==> src/rtl/mvau_act_scheduler_pkg.sv <==
// Shared types and parameter-derivation helpers for the MVAU activation scheduler.
package mvau_sched_pkg;

  typedef enum logic {
    FILL   = 1'b0,
    REPLAY = 1'b1
  } state_t;

  function automatic int calc_sf(input int matrix_w, input int simd);
    return matrix_w / simd;
  endfunction

  function automatic int calc_nf(input int matrix_h, input int pe);
    return matrix_h / pe;
  endfunction

  function automatic int calc_wmem_addr_bw(input int sf, input int nf);
    int bw;
    bw = $clog2(sf * nf);
    return (bw < 1) ? 1 : bw;
  endfunction

  // Index width for a counter/array of the given depth, never narrower than 1 bit.
  function automatic int cnt_bw(input int depth);
    return (depth > 1) ? $clog2(depth) : 1;
  endfunction

endpackage

==> src/rtl/mvau_act_scheduler_if.sv <==
// Activation-in / activation-out stream bundle of the MVAU activation scheduler.
interface mvau_act_scheduler_if #(
  parameter int TI           = 8,
  parameter int WMEM_ADDR_BW = 4
);
  logic [TI-1:0]           in_act;
  logic                    in_v;
  logic                    in_rdy;
  logic [TI-1:0]           out_act;
  logic                    out_v;
  logic                    out_rdy;
  logic [WMEM_ADDR_BW-1:0] wmem_addr;
  logic                    sf_last;
  logic                    nf_last;

  modport slave (
    input  in_act, in_v, out_rdy,
    output in_rdy, out_act, out_v, wmem_addr, sf_last, nf_last
  );

  modport master (
    output in_act, in_v, out_rdy,
    input  in_rdy, out_act, out_v, wmem_addr, sf_last, nf_last
  );
endinterface

==> src/rtl/mvau_act_buf.sv <==
// SF-deep activation vector buffer: one synchronous write port, one asynchronous read port.
module mvau_act_buf
  import mvau_sched_pkg::*;
#(
  parameter int SF = 4,
  parameter int TI = 8
) (
  input  logic                  clk,
  input  logic                  we,
  input  logic [cnt_bw(SF)-1:0] waddr,
  input  logic [TI-1:0]         wdata,
  input  logic [cnt_bw(SF)-1:0] raddr,
  output logic [TI-1:0]         rdata
);

  logic [TI-1:0] mem [SF];

  always_ff @(posedge clk) begin
    if (we) mem[waddr] <= wdata;
  end

  assign rdata = mem[raddr];

endmodule

==> src/rtl/mvau_act_scheduler.sv <==
// Buffers one SF-word activation vector and replays it NF times with weight addresses and last flags.
// Optional build macro MVAU_SCHED_PERF_CNT_EN adds vec_cnt / stall_cnt performance counters.
module mvau_act_scheduler
  import mvau_sched_pkg::*;
#(
  parameter int SIMD     = 2,
  parameter int TSRCI    = 4,
  parameter int MATRIX_W = 8,
  parameter int MATRIX_H = 6,
  parameter int PE       = 2
) (
  input  logic                 clk,
  input  logic                 rst_n,
`ifdef MVAU_SCHED_PERF_CNT_EN
  output logic [31:0]          vec_cnt,
  output logic [31:0]          stall_cnt,
`endif
  mvau_act_scheduler_if.slave  bus
);

  localparam int SF           = calc_sf(MATRIX_W, SIMD);
  localparam int NF           = calc_nf(MATRIX_H, PE);
  localparam int TI           = SIMD * TSRCI;
  localparam int WMEM_ADDR_BW = calc_wmem_addr_bw(SF, NF);
  localparam int SF_AW        = cnt_bw(SF);
  localparam int NF_AW        = cnt_bw(NF);
  localparam int AW           = WMEM_ADDR_BW;

  state_t            state_q, state_d;
  logic [SF_AW-1:0]  sf_cnt;
  logic [NF_AW-1:0]  nf_cnt;
  logic              adv, load, in_rdy_c, sf_end, nf_end;
  logic [TI-1:0]     ld_act, buf_rdata;
  logic [AW-1:0]     addr_c;

  logic [TI-1:0]     act_p1;
  logic              vld_p1;
  logic [AW-1:0]     addr_p1;
  logic              sf_last_p1, nf_last_p1;

  assign adv    = !vld_p1 || bus.out_rdy;
  assign sf_end = (sf_cnt == SF_AW'(SF - 1));
  assign nf_end = (nf_cnt == NF_AW'(NF - 1));
  assign addr_c = AW'(nf_cnt) * AW'(SF) + AW'(sf_cnt);

  mvau_act_buf #(.SF(SF), .TI(TI)) u_buf (
    .clk   (clk),
    .we    (load && (state_q == FILL)),
    .waddr (sf_cnt),
    .wdata (bus.in_act),
    .raddr (sf_cnt),
    .rdata (buf_rdata)
  );

  always_ff @(posedge clk) begin
    if (!rst_n) state_q <= FILL;
    else        state_q <= state_d;
  end

  // With NF=1 nf_end is always set, so FILL never hands over to REPLAY.
  always_comb begin
    state_d = state_q;
    case (state_q)
      FILL:    if (load && sf_end && !nf_end) state_d = REPLAY;
      REPLAY:  if (load && sf_end && nf_end)  state_d = FILL;
      default: state_d = FILL;
    endcase
  end

  always_comb begin
    in_rdy_c = 1'b0;
    load     = 1'b0;
    ld_act   = buf_rdata;
    case (state_q)
      FILL: begin
        in_rdy_c = adv;
        load     = bus.in_v && adv;
        ld_act   = bus.in_act;
      end
      REPLAY:  load = adv;
      default: load = 1'b0;
    endcase
  end

  assign bus.in_rdy = in_rdy_c;

  always_ff @(posedge clk) begin
    if (!rst_n) begin
      sf_cnt <= '0;
      nf_cnt <= '0;
    end else if (load) begin
      if (sf_end) begin
        sf_cnt <= '0;
        nf_cnt <= nf_end ? '0 : nf_cnt + NF_AW'(1);
      end else begin
        sf_cnt <= sf_cnt + SF_AW'(1);
      end
    end
  end

  // ---- stage p1: output register, loads only when the downstream slot is free ----
  always_ff @(posedge clk) begin
    if (!rst_n) begin
      vld_p1     <= 1'b0;
      act_p1     <= '0;
      addr_p1    <= '0;
      sf_last_p1 <= 1'b0;
      nf_last_p1 <= 1'b0;
    end else if (adv) begin
      vld_p1 <= load;
      if (load) begin
        act_p1     <= ld_act;
        addr_p1    <= addr_c;
        sf_last_p1 <= sf_end;
        nf_last_p1 <= nf_end;
      end
    end
  end

  assign bus.out_v     = vld_p1;
  assign bus.out_act   = act_p1;
  assign bus.wmem_addr = addr_p1;
  assign bus.sf_last   = sf_last_p1;
  assign bus.nf_last   = nf_last_p1;

`ifdef MVAU_SCHED_PERF_CNT_EN
  always_ff @(posedge clk) begin
    if (!rst_n) begin
      vec_cnt   <= '0;
      stall_cnt <= '0;
    end else begin
      if (vld_p1 && bus.out_rdy && sf_last_p1 && nf_last_p1) vec_cnt <= vec_cnt + 32'd1;
      if (vld_p1 && !bus.out_rdy) stall_cnt <= stall_cnt + 32'd1;
    end
  end
`endif

endmodule
==> src/flat_wrapper.sv <==
// flat-port wrapper written by rule: the top's interface ports become plain ports
module mvau_act_scheduler_flat import mvau_sched_pkg::*;
#(
  parameter int SIMD     = 2,
  parameter int TSRCI    = 4,
  parameter int MATRIX_W = 8,
  parameter int MATRIX_H = 6,
  parameter int PE       = 2
)
  (clk, rst_n, bus_in_act, bus_in_v, bus_out_rdy, bus_in_rdy, bus_out_act, bus_out_v, bus_wmem_addr, bus_sf_last, bus_nf_last);
  mvau_act_scheduler_if bus_i ();
  input  logic clk;
  input  logic rst_n;
  input wire logic [$bits(bus_i.in_act)-1:0] bus_in_act;
  input wire logic [$bits(bus_i.in_v)-1:0] bus_in_v;
  input wire logic [$bits(bus_i.out_rdy)-1:0] bus_out_rdy;
  output wire logic [$bits(bus_i.in_rdy)-1:0] bus_in_rdy;
  output wire logic [$bits(bus_i.out_act)-1:0] bus_out_act;
  output wire logic [$bits(bus_i.out_v)-1:0] bus_out_v;
  output wire logic [$bits(bus_i.wmem_addr)-1:0] bus_wmem_addr;
  output wire logic [$bits(bus_i.sf_last)-1:0] bus_sf_last;
  output wire logic [$bits(bus_i.nf_last)-1:0] bus_nf_last;
  assign bus_i.in_act = bus_in_act;
  assign bus_i.in_v = bus_in_v;
  assign bus_i.out_rdy = bus_out_rdy;
  assign bus_in_rdy = bus_i.in_rdy;
  assign bus_out_act = bus_i.out_act;
  assign bus_out_v = bus_i.out_v;
  assign bus_wmem_addr = bus_i.wmem_addr;
  assign bus_sf_last = bus_i.sf_last;
  assign bus_nf_last = bus_i.nf_last;
  mvau_act_scheduler #(.SIMD(SIMD), .TSRCI(TSRCI), .MATRIX_W(MATRIX_W), .MATRIX_H(MATRIX_H), .PE(PE)) u_core (.clk(clk), .rst_n(rst_n), .bus(bus_i));
endmodule
==> config.mk <==
export PLATFORM = ihp-sg13g2
export DESIGN_NAME = mvau_act_scheduler_flat
export DESIGN_NICKNAME = d
export VERILOG_FILES = /design/src/rtl/mvau_act_scheduler_pkg.sv /design/src/rtl/mvau_act_scheduler_if.sv /design/src/rtl/mvau_act_buf.sv /design/src/rtl/mvau_act_scheduler.sv /design/src/flat_wrapper.sv
export SDC_FILE = /design/constraint.sdc
export NUM_CORES = 1
export LEC_CHECK = 0
export ABC_AREA = 1
export BUFFER_PORTS_ARGS = -buffer_cell sg13g2_buf_2
export CAP_MARGIN = 10
export CORE_ASPECT_RATIO = 1.2
export CORE_MARGIN = 25
export CORE_UTILIZATION = 55
export DETAILED_ROUTE_END_ITERATION = 8
export HOLD_SLACK_MARGIN = 0.08
export PLACE_DENSITY = 0.77
export SLEW_MARGIN = 20
export SYNTH_ARGS = -nofsm -noshare
export SYNTH_HDL_FRONTEND = slang
export SYNTH_HIERARCHICAL = 1
export SYNTH_SLANG_ARGS = --single-unit
==> constraint.sdc <==
create_clock -name clk -period 1.5 [get_ports clk]
set_input_delay 0.075 -clock clk [delete_from_list [all_inputs] [get_ports clk]]
set_output_delay 0.075 -clock clk [all_outputs]
set_load 0.05 [all_outputs]
Yosys cells after proc, flatten, opt, wreduce, memory -nomap -nowiden

Memory sizes are Yosys's and may differ from the RTL's. A register that Yosys moved wholly into a read port is not among the register bits.
Index checks and enable logic that the tools add are counted.

Equal/unequal tests: 2
Bitwise operators: 1
Reduce and logical (&&, ||, !) cells: 11
Mux-type cells: 9
$add $sub $neg: 3

Operators by type and width:

| cell                                                          | count |
|---|---|
| 1-bit logical AND                                             | 5 |
| 1-bit two-way mux                                             | 5 |
| 2-bit by 1-bit adder with 2-bit output, second input constant | 2 |
| 4-bit by 2-bit adder with 4-bit output                        | 1 |
| 2-bit == test, second input constant                          | 2 |
| 2-bit two-way mux                                             | 2 |
| 1-bit case mux with 2 select lines                            | 2 |
| 2-bit AND reduction                                           | 2 |
| 1-bit logical NOT                                             | 3 |
| 1-bit logical OR                                              | 1 |
| 1-bit inverter                                                | 1 |

Flip-flop bits (word level): 12
Memories kept: 1
Logic and storage cells: 34
Output and inout bits: 16
Memory bits (writable): 32

Memory list:

| memory           | depth | width | read ports | clocked after Yosys merged registers in | wr ports | line               | source |
|---|---|---|---|---|---|---|---|
| u_core.u_buf.mem | 4     | 8     | 1          | 1                                       | 1        | mvau_act_buf.sv:16 | `logic [TI-1:0] mem [SF];` |

Depth between registers and ports, before layout

Gate-level depths: netlist of run 1.

Depth in word-level cells: 8
Mapped depth: 10
Depth with buffers taken out: 8

Cells and area by module

The synthesis of run 1 kept the hierarchy.

By module, submodules not included:

| module             | cells an instance | area each (sq um) | times used |
|---|---|---|---|
| mvau_act_buf       | 225               | 3157.1            | 1 |
| mvau_act_scheduler | 124               | 1903.3            | 1 |

Least setup slack after synthesis of run 1

OpenSTA, ideal clock, no wires.

Kind: register to register
Start: register u_core.state_q
End: memory u_core.u_buf.mem[0][5]
Cell stages (with the launch flop): 10
Data required time: 1.382 ns
Path slack: 0.032 ns
Data arrival time: 1.350 ns
Library setup time: 0.118 ns
Path buffers: 3
Clock period less this slack: 1.468 ns
Cell sequence: dfrbpq_1 buf_8 buf_1 nor2_1 and2_1 inv_2 nor2_2 buf_8 nand3_1 nand2_1

Longest elaborated chain between the ends: 5

Ends and longest elaborated chain:

| element                                   | line                                               | source |
|---|---|---|
| start, declared                           | mvau_act_scheduler.sv:29                           | `state_t state_q, state_d;` |
| start signal, assigned                    | mvau_act_scheduler.sv:57                           | `else state_q <= state_d;` |
| 1-bit inverter                            | mvau_act_scheduler.sv:48, mvau_act_scheduler.sv:74 |  |
| 1-bit case mux with 2 select lines        | mvau_act_scheduler.sv:74                           | `case (state_q)` |
| 1-bit logical AND *                       | mvau_act_scheduler.sv:48                           | `.we (load && (state_q == FILL)),` |
| 1-bit two-way mux *                       | mvau_act_buf.sv:19                                 | `if (we) mem[waddr] <= wdata;` |
| 1-bit two-way mux (not written as such) * | mvau_act_buf.sv:19                                 |  |
| end, declared                             | mvau_act_buf.sv:16                                 |  |

Mark *: on every way between the ends. The rest lies on a longest branch, timed or not.

Worst setup path after layout of run 1

Start: input port bus_out_rdy
End: memory u_core.u_buf.mem[2][4]

Longest elaborated chain between the ends: 6

Ends and longest elaborated chain:

| element                                   | line                     | source |
|---|---|---|
| start, declared                           | flat_wrapper.sv:16       | `input wire logic [$bits(bus_i.out_rdy)-1:0] bus_out_rdy;` |
| 1-bit logical OR *                        | mvau_act_scheduler.sv:41 | `assign adv = !vld_p1 \|\| bus.out_rdy;` |
| 1-bit logical AND                         | mvau_act_scheduler.sv:77 | `load = bus.in_v && adv;` |
| 1-bit case mux with 2 select lines *      | mvau_act_scheduler.sv:74 |  |
| 1-bit logical AND *                       | mvau_act_scheduler.sv:48 |  |
| 1-bit two-way mux *                       | mvau_act_buf.sv:19       |  |
| 1-bit two-way mux (not written as such) * | mvau_act_buf.sv:19       |  |

Marked as above.

==> reports/metrics.csv, run 1 <==
metric,value,unit
final WL,8.32,mm
Storage cell area,2550,um^2
TritonRoute pass-1 iters,4,
Setup Skew,0.00431,ns
H-tree Lvls,3,
via count,2298,
# clock sinks,52,
Max Fclk,834,MHz
sequential share of the synthesized area,0.503,
syn avg cell area,14.5,um^2
Lkg Pwr,206,nW
clock share of power,0.158,
Yosys top cell area share,0.503,
max-cap violations,0,
Initial DRC Count,137,
Post-synth top flop,dfrbpq_1,
Area contributors post-synth,"dfrbpq_1, nand2_1, nor2_1",
vias per cell,5.10,
Worst Setup Path Type,in2reg,
Final nets,461,
Die H,155,um
final non-filler cell total,451,
slew margin rel.,0.857,
share of power burned in registers,0.691,
Root Buffer,buf_4,
Metal4 WL,394,um
TritonCTS clock tree,built,
Worst-Skew Late Latency,0.23,ns
post-synthesis register bit count,52,
Clock Path Buffers,2,
Max stage delay on crit path,0.35,ns
Pwr Density,572,nW/um^2
# Taps,0,
min-delay worst type,reg2reg,
Residual DRC,0,
# fillers,502,
placed insts,427,
first-pass GRT wire length,13.7,mm
status,completed,
hpwl dp,6.50,mm
"Cell Area, Synth",5060,um^2
Total GRT Usage,0.0564,
final hold violation count,0,
Sw Share,0.202,
"Slew Viols, Final",0,
Die Wd,138,um
max-fanout violation count,0,
RSZ-0062 raised after global routing,false,
ANT cells,0,
CP Cell Sequence,dlygate4sd3_1 -> buf_2 -> nor2_1 -> nor2_1 -> and2_1 -> nand3_1 -> nand2_1 -> nand2_1,
CP Launch Type,input port,
CP max stage cell,nand3_1,
"Worst Setup Slack, final",0.302,ns
crit path max fanout,8,
post-synth top area cell,dfrbpq_1,
WL per Instance,18.4,um
IO Pins,28,
CTS resizes,0,
final RePlAce weighted congestion,0.507,
Worst-path clk slew,0.05,ns
gr ovfl total,0,
Tcrit/Tclk final,0.799,
Required @ worst endpoint,1.62,ns
Ys Warns,5,
CP endpoint kind,flop,
Final ANT Viol Nets,0,
Initial Util,0.571,
die area,21300,um^2
largest net degree at the start of global routing,9,
share of cells above drive strength 1,0.122,
"Setup violations, final",0,
pre-CTS setup slack,0.335,ns
Metal2 Wirelength,4.38,mm
Core ar.,8870,um^2
Comb pwr share,0.150,
IO buf count,27,
vias in the first global route,2281,
min cycle time layout,1.20,ns
Area growth syn-to-layout,15.5,%
wire length on Metal3,3.54,mm
crit path DAT,1.32,ns
Slew @ Worst Pin,0.360,ns
footprint of the multi-input gates,2090,um^2
num rows,27,
Net Sw Power,0.000677,W
synthesized instance count,349,
"Distinct cells, synth",22,
CTS Buf Count,9,
VDD IR-drop max,17100,uV
Pint,0.00267,W
TNS Setup,0,ns
initial antenna violation count,0,
## power groups by stage
stage	logic [W]	clock network, W	registers [W]
2_1_floorplan	0.000360	0	0.00235
5_1_grt	0.000570	0.000604	0.00233
6_report	0.000501	0.000530	0.00231
3_5_place_dp	0.000482	0	0.00234
3_3_place_gp	0.000474	0	0.00233
4_1_cts	0.000502	0.000550	0.00231
## path summary, 6_finish.rpt
| path | cells after the start | slack [ns] | end | from |
|---|---|---|---|---|
| worst min-delay path | 2 | 0.29 | u_core/u_buf/mem[0][7]$_DFFE_PP_ | u_core/u_buf/mem[0][7]$_DFFE_PP_ |
| worst max-delay path | 8 | 0.30 | u_core/u_buf/mem[2][4]$_DFFE_PP_ | bus_out_rdy |
| worst min register to register | 2 | 0.29 | u_core/u_buf/mem[0][7]$_DFFE_PP_ | u_core/u_buf/mem[0][7]$_DFFE_PP_ |
| worst max register to register | 10 | 0.30 | u_core/bus.out_act[3]$_SDFFE_PN0P_ | u_core/sf_cnt[0]$_SDFFE_PN0P_ |
## cells in the mapped netlist (4+ instances only)
master / number
buf_1: 4
a21oi_1: 4
inv_1: 15
dfrbpq_1: 52
nor3_1: 4
nor2_2: 5
nand3_1: 23
buf_8: 9
nor2_1: 35
o21ai_1: 9
nor3_2: 8
nand2_1: 146
nor2b_1: 20
## timing repair
| item | CTS | global route |
|---|---|---|
| hold buffers | 11 | 0 |
| endpoints found under the hold margin | 38 | 0 |
| setup buffers | 0 | 0 |
## through the flow
step	hold WS (ns)	util	cell area [um^2]	total power, W
floorplan	0.161	-	5420	0.00271
global placement	0.276	0.622	5510	0.00281
detailed placement	0.279	0.622	5510	0.00282
CTS	0.293	0.659	5840	0.00336
global route	0.310	0.659	5840	0.00350
finish	0.293	0.659	5840	0.00334
## flip-flops by register name, indices dropped and copies added (netlist names)
register and count:
u_core/u_buf/mem 32, u_core/bus.sf_last 1, u_core/state_q 1, u_core/bus.nf_last 1
u_core/bus.out_v 1, u_core/sf_cnt 2, u_core/bus.wmem_addr 4, u_core/nf_cnt 2
u_core/bus.out_act 8
## logic make-up after synthesis
kind of cell    Yosys count  share of synthesized area
buf+inv                  36                     0.0803
other cells               2                    0.00287
simple gates            246                      0.390
compound gates           13                     0.0233
flops                    52                      0.503
## routing by layer
layer | global-route usage | vias up | share of wire
Metal4 | 0.00171 | 0 | 0.047
Metal5 | 0 | - | 0
Metal1 | - | 1265 | -
Metal2 | 0.150 | 974 | 0.53
Metal3 | 0.0827 | 59 | 0.43
## area by class of cell
cell class / count / share of cell area
Clock inverter: 4 / 0.00373
Tie cell: 52 / 0.0646
Inverter: 19 / 0.0202
Clock buffer: 9 / 0.0224
Timing Repair Buffer: 56 / 0.0953
Sequential cell: 52 / 0.436
Multi-Input combinational cell: 259 / 0.358
## cell usage in the layout, fill, tap and decap left out, drive strengths merged, types with 4 or more instances in the layout
| master | count |
|---|---|
| nor2b | 20 |
| nand2 | 147 |
| o21ai | 9 |
| dfrbpq | 52 |
| tiehi | 52 |
| a21oi | 4 |
| inv | 23 |
| dlygate4sd3 | 11 |
| nor2 | 40 |
| nand3 | 23 |
| nor3 | 12 |
| buf | 54 |
## worst max-delay path, delay by kind of cell
family / cells / cell delay [ns]
buffers and inverters: 2 / 0.41
AND/OR/NAND/NOR: 6 / 0.84
(Power assumes the default switching activity.)
==> run 2: changes to the inputs <==
clock period = 1.16 ns   (was 1.5 ns; I/O delays follow)
==> reports/metrics.csv, run 2 (synthesized netlist as in run 1, its figures left out) <==
metric,value,unit,change
slew margin rel.,0.921,,+0.0649
Die H,155,um,unchanged
most frequent cells in the layout,"nand2_1, tiehi, dfrbpq_1",,
hold_ws,0.299,ns,+0.00579 ns
Tcrit/Tclk final,0.904,,
Worst-path clk slew,0.05,ns,about the same
Die Wd,138,um,unchanged
# Taps,0,,unchanged
RR Startpoint,u_core/sf_cnt[1]$_SDFFE_PN0P_,,
via count,2358,,+2.6%
RSZ-0062 raised after global routing,false,,
IO Pins,28,,unchanged
placed insts,437,,+2.3%
Hold Startpoint,u_core/u_buf/mem[1][5]$_DFFE_PP_,,
# fillers,468,,-6.8%
gr ovfl total,0,,unchanged
final RePlAce weighted congestion,0.480,,-5.4%
vias per cell,5.06,,-0.69%
Total GRT Usage,0.0601,,+0.00367
Max Fclk,954,MHz,
first-pass GRT wire length,14.5,mm,+6.1%
Final ANT Viol Nets,0,,unchanged
critical path's top delay family,simple AND/OR/NAND/NOR gates,,
CTS Buf Count,9,,unchanged
Pwr Density,734,nW/um^2,+28%
Clock Path Buffers,2,,unchanged
initial antenna violation count,0,,unchanged
IO buf count,27,,unchanged
Core ar.,8870,um^2,unchanged
Initial Util,0.571,,unchanged
"Slew Viols, Final",0,,unchanged
CP Cell Sequence,buf_4 -> buf_1 -> nand2_1 -> nor2b_1 -> nor2_1 -> nand2_1 -> o21ai_1 -> nor2_1 -> nor3_1,,
Final nets,473,,+2.6%
Residual DRC,0,,unchanged
"Setup violations, final",0,,unchanged
ANT cells,0,,unchanged
crit path DAT,1.17,ns,-0.15 ns
final hold violation count,0,,unchanged
CP bufs+invs,2,,unchanged
Setup crit start,u_core/sf_cnt[1]$_SDFFE_PN0P_,,
Slew @ Worst Pin,0.197,ns,-0.163 ns
Metal2 Wirelength,5.14,mm,+17%
max-cap violations,0,,unchanged
die area,21300,um^2,unchanged
final WL,9.03,mm,+8.5%
hpwl dp,6.96,mm,+7.0%
"leading cell type in the layout, fill and taps excluded",nand2_1,,
pre-CTS setup slack,0.0839,ns,-0.251 ns
CP endpoint kind,flop,,
Root Buffer,buf_4,,
Area growth syn-to-layout,18.9,%,
max layer used,Metal5,,
TritonRoute pass-1 iters,4,,unchanged
min cycle time layout,1.05,ns,
status,completed,,
Worst-Skew Late Latency,0.24,ns,about the same
max-fanout violation count,0,,unchanged
Initial DRC Count,121,,-12%
Lkg Pwr,202,nW,-2.2%
most flop-heavy register,u_core/u_buf/mem,,
num rows,27,,unchanged
Worst Setup Path Type,reg2reg,,
largest net degree at the start of global routing,9,,unchanged
Metal4 WL,156,um,-60%
min-delay worst type,reg2reg,,
vias in the first global route,2409,,+5.6%
Setup Skew,0.00407,ns,-0.000242 ns
CP max stage cell,dfrbpq_1,,
TNS Setup,0,ns,unchanged
WL per Instance,19.4,um,+5.0%
VDD IR-drop max,9960,uV,-42%
max reg flops,32,,unchanged
TritonCTS clock tree,built,,
CP Launch Type,flop,,
"Worst Setup Slack, final",0.111,ns,-0.190 ns
Max stage delay on crit path,0.27,ns,-0.08 ns
final non-filler cell total,466,,+3.3%
share of cells above drive strength 1,0.152,,+0.0304
crit path max fanout,7,,-1
Required @ worst endpoint,1.28,ns,-0.34 ns
H-tree Lvls,3,,unchanged
# clock sinks,52,,unchanged
wire length on Metal3,3.72,mm,+4.9%
## run 2: stage by stage
stage | area (um^2) | utilization | power (W)
global route | 6020 | 0.679 | 0.00460
CTS | 5990 | 0.676 | 0.00442
global placement | 5640 | 0.636 | 0.00365
finish | 6020 | 0.679 | 0.00442
detailed placement | 5640 | 0.636 | 0.00369
floorplan | 5470 | - | 0.00352
## run 2: report_power, final
group / switching [W] / internal, W
registers: 0.000131 / 0.00287
logic: 0.000380 / 0.000302
clock network: 0.000407 / 0.000325
total: 0.000918 / 0.00350
## run 2: routing by layer
metal | up-vias | global-route usage
Metal5 | - | 0
Metal4 | 2 | 0.000428
Metal3 | 26 | 0.0868
Metal2 | 1033 | 0.163
Metal1 | 1297 | -
## run 2: timing repair
| item | in CTS | in global routing |
|---|---|---|
| setup buffers | 0 | 2 |
| hold buffers | 11 | 0 |
| resized for setup | 0 | 3 |
| endpoints found under the hold margin | 38 | 0 |
| setup endpoints to repair | 0 | 11 |
## run 2: final cells by class
type	count	area (um^2)	share of cell area
clock buffers	12	152	0.0253
clock inverters	4	21.8	0.00362
inverters	19	120	0.0199
multi-input cells	259	2100	0.349
flip-flops and latches	52	2550	0.424
tie cells	52	377	0.0627
repair buffers	68	693	0.115
## run 2: worst paths after layout
check	slack, ns	cells after the start	to
max	0.11	9	u_core/bus.out_act[2]$_SDFFE_PN0P_
max reg2reg	0.11	9	u_core/bus.out_act[2]$_SDFFE_PN0P_
min reg2reg	0.30	2	u_core/u_buf/mem[1][5]$_DFFE_PP_
min	0.30	2	u_core/u_buf/mem[1][5]$_DFFE_PP_
## run 2: tightest hold or removal path, delay by kind of cell (launching register included)
kind / cells / cell delay, ns
DFF: 1 / 0.19
and+or+nand+nor: 2 / 0.08
==> run 3: changes to the inputs <==
SKIP_CTS_REPAIR_TIMING = 1   (was default)
clock period = 1.1 ns   (was 1.16 ns; I/O delays follow)
==> reports/metrics.csv, run 3 (synthesized netlist as in run 1, its figures left out) <==
metric,value,unit,change
status,completed,,
worst reg2reg path depth,8,,-1
# clock sinks,52,,unchanged
WHS Path Cells,6,,+4
crit path DAT,1.15,ns,-0.02 ns
# Taps,0,,unchanged
Max Fclk,977,MHz,+2.4%
max reg flops,32,,unchanged
busiest grt layer,Metal2,,
CP Launch Type,flop,,
Final ANT Viol Nets,0,,unchanged
max-fanout violation count,0,,unchanged
most frequent cells in the layout,"nand2_1, tiehi, dfrbpq_1",,
Area growth syn-to-layout,18.4,%,
Tcrit/Tclk final,0.931,,+0.0268
Pwr Density,769,nW/um^2,+4.7%
Clock Path Buffers,2,,unchanged
ANT cells,0,,unchanged
Total GRT Usage,0.0568,,-0.00325
clock share of power,0.164,,-0.002
TritonRoute pass-1 iters,4,,unchanged
hpwl dp,6.60,mm,-5.1%
slew margin rel.,0.908,,-0.0133
Slew @ Worst Pin,0.230,ns,+0.0333 ns
Worst Setup Path Type,reg2reg,,
"Setup violations, final",0,,unchanged
final RePlAce weighted congestion,0.482,,+0.44%
max-cap violations,0,,unchanged
Residual DRC,0,,unchanged
IO buf count,27,,unchanged
most flop-heavy register,u_core/u_buf/mem,,
initial antenna violation count,0,,unchanged
final hold violation count,0,,unchanged
Metal2 Wirelength,4.62,mm,-10%
IO Pins,28,,unchanged
crit path max fanout,8,,+1
share of power burned in registers,0.684,,+0.004
final non-filler cell total,463,,-0.64%
Sw Share,0.200,,-0.00758
vias in the first global route,2370,,-1.6%
Required @ worst endpoint,1.22,ns,-0.06 ns
final WL,8.47,mm,-6.2%
via count,2315,,-1.8%
Initial Util,0.571,,unchanged
VDD IR-drop max,10300,uV,+3.0%
Net Sw Power,0.000922,W,+0.50%
"Slew Viols, Final",0,,unchanged
min-delay worst type,in2reg,,
Lkg Pwr,204,nW,+1.2%
"Worst Setup Slack, final",0.0760,ns,-0.0353 ns
WL per Instance,18.3,um,-5.6%
CTS Buf Count,9,,unchanged
Worst-Skew Late Latency,0.23,ns,about the same
Pint,0.00368,W,+5.3%
hold_ws,0.242,ns,-0.0568 ns
die area,21300,um^2,unchanged
largest net degree at the start of global routing,9,,unchanged
Comb pwr share,0.152,,-0.002
share of cells above drive strength 1,0.147,,-0.00549
Die Wd,138,um,unchanged
Die H,155,um,unchanged
wire length on Metal3,3.67,mm,-1.3%
"leading cell type in the layout, fill and taps excluded",nand2_1,,
Final nets,470,,-0.63%
TritonCTS clock tree,built,,
min cycle time layout,1.02,ns,-0.0247 ns
Setup Skew,0.00657,ns,+0.00250 ns
Worst-path clk slew,0.05,ns,about the same
RSZ-0062 raised after global routing,true,,
Core ar.,8870,um^2,unchanged
num rows,27,,unchanged
first-pass GRT wire length,14.0,mm,-3.4%
vias per cell,5.00,,-1.2%
CP endpoint kind,flop,,
H-tree Lvls,3,,unchanged
Root Buffer,buf_4,,
grt Metal2 use,0.149,,-0.0139
Metal4 GRT Util,0.00107,,+0.000643
Initial DRC Count,122,,+0.83%
placed insts,435,,-0.46%
gr ovfl total,0,,unchanged
pre-CTS setup slack,0.0689,ns,-0.0150 ns
routing usage on Metal3,0.0854,,-0.00130
Metal4 WL,176,um,+13%
==> run 3: area by class of cell <==
cell class,count,area [um^2]
Clock inverter,4,21.8
Clock buffer,12,152
Tie cell,52,377
Timing Repair Buffer,65,670
Fill cell,465,2870
Sequential cell,52,2550
Inverter,19,120
Multi-Input combinational cell,259,2100
==> run 3: final timing paths <==
| kind | startpoint | end | slack, ns |
|---|---|---|---|
| max | u_core/bus.out_v$_SDFFE_PN0P_ | u_core/u_buf/mem[3][3]$_DFFE_PP_ | 0.08 |
| min | bus_out_rdy | u_core/bus.wmem_addr[3]$_SDFFE_PN0P_ | 0.24 |
| max reg2reg | u_core/bus.out_v$_SDFFE_PN0P_ | u_core/u_buf/mem[3][3]$_DFFE_PP_ | 0.08 |
| min reg2reg | u_core/u_buf/mem[0][4]$_DFFE_PP_ | u_core/u_buf/mem[0][4]$_DFFE_PP_ | 0.30 |
==> run 3: per-layer routing <==
layer | vias up | share of wire
Metal5 | - | 0
Metal4 | 0 | 0.021
Metal3 | 33 | 0.43
Metal2 | 992 | 0.55
Metal1 | 1290 | -
==> run 3: critical path, cell delays in order (launching register included) <==
cell      delay (ns)
dfrbpq_2        0.19
inv_2           0.03
nor2_2          0.04
nor2_2          0.06
and2_2          0.16
nand2_1         0.11
nor2_2          0.19
nand2_1         0.09
nand2_1         0.04
==> run 3: power by group through the flow <==
| stage | logic, W | clock network (W) | registers (W) |
|---|---|---|---|
| 4_1_cts | 0.000673 | 0.000779 | 0.00315 |
| 2_1_floorplan | 0.000496 | 0 | 0.00321 |
| 5_1_grt | 0.000798 | 0.000843 | 0.00318 |
| 6_report | 0.000701 | 0.000754 | 0.00315 |
| 3_5_place_dp | 0.000669 | 0 | 0.00319 |
| 3_3_place_gp | 0.000651 | 0 | 0.00318 |
==> run 3: stage by stage <==
step                instance area (um^2)  TNS (ns)  utilization  power, W
floorplan                           5480     -1.37            -   0.00371
global placement                    5600         0        0.632   0.00384
detailed placement                  5600         0        0.632   0.00386
CTS                                 5780         0        0.652   0.00460
global route                        5990   -0.0870        0.676   0.00482
finish                              5990         0        0.676   0.00461
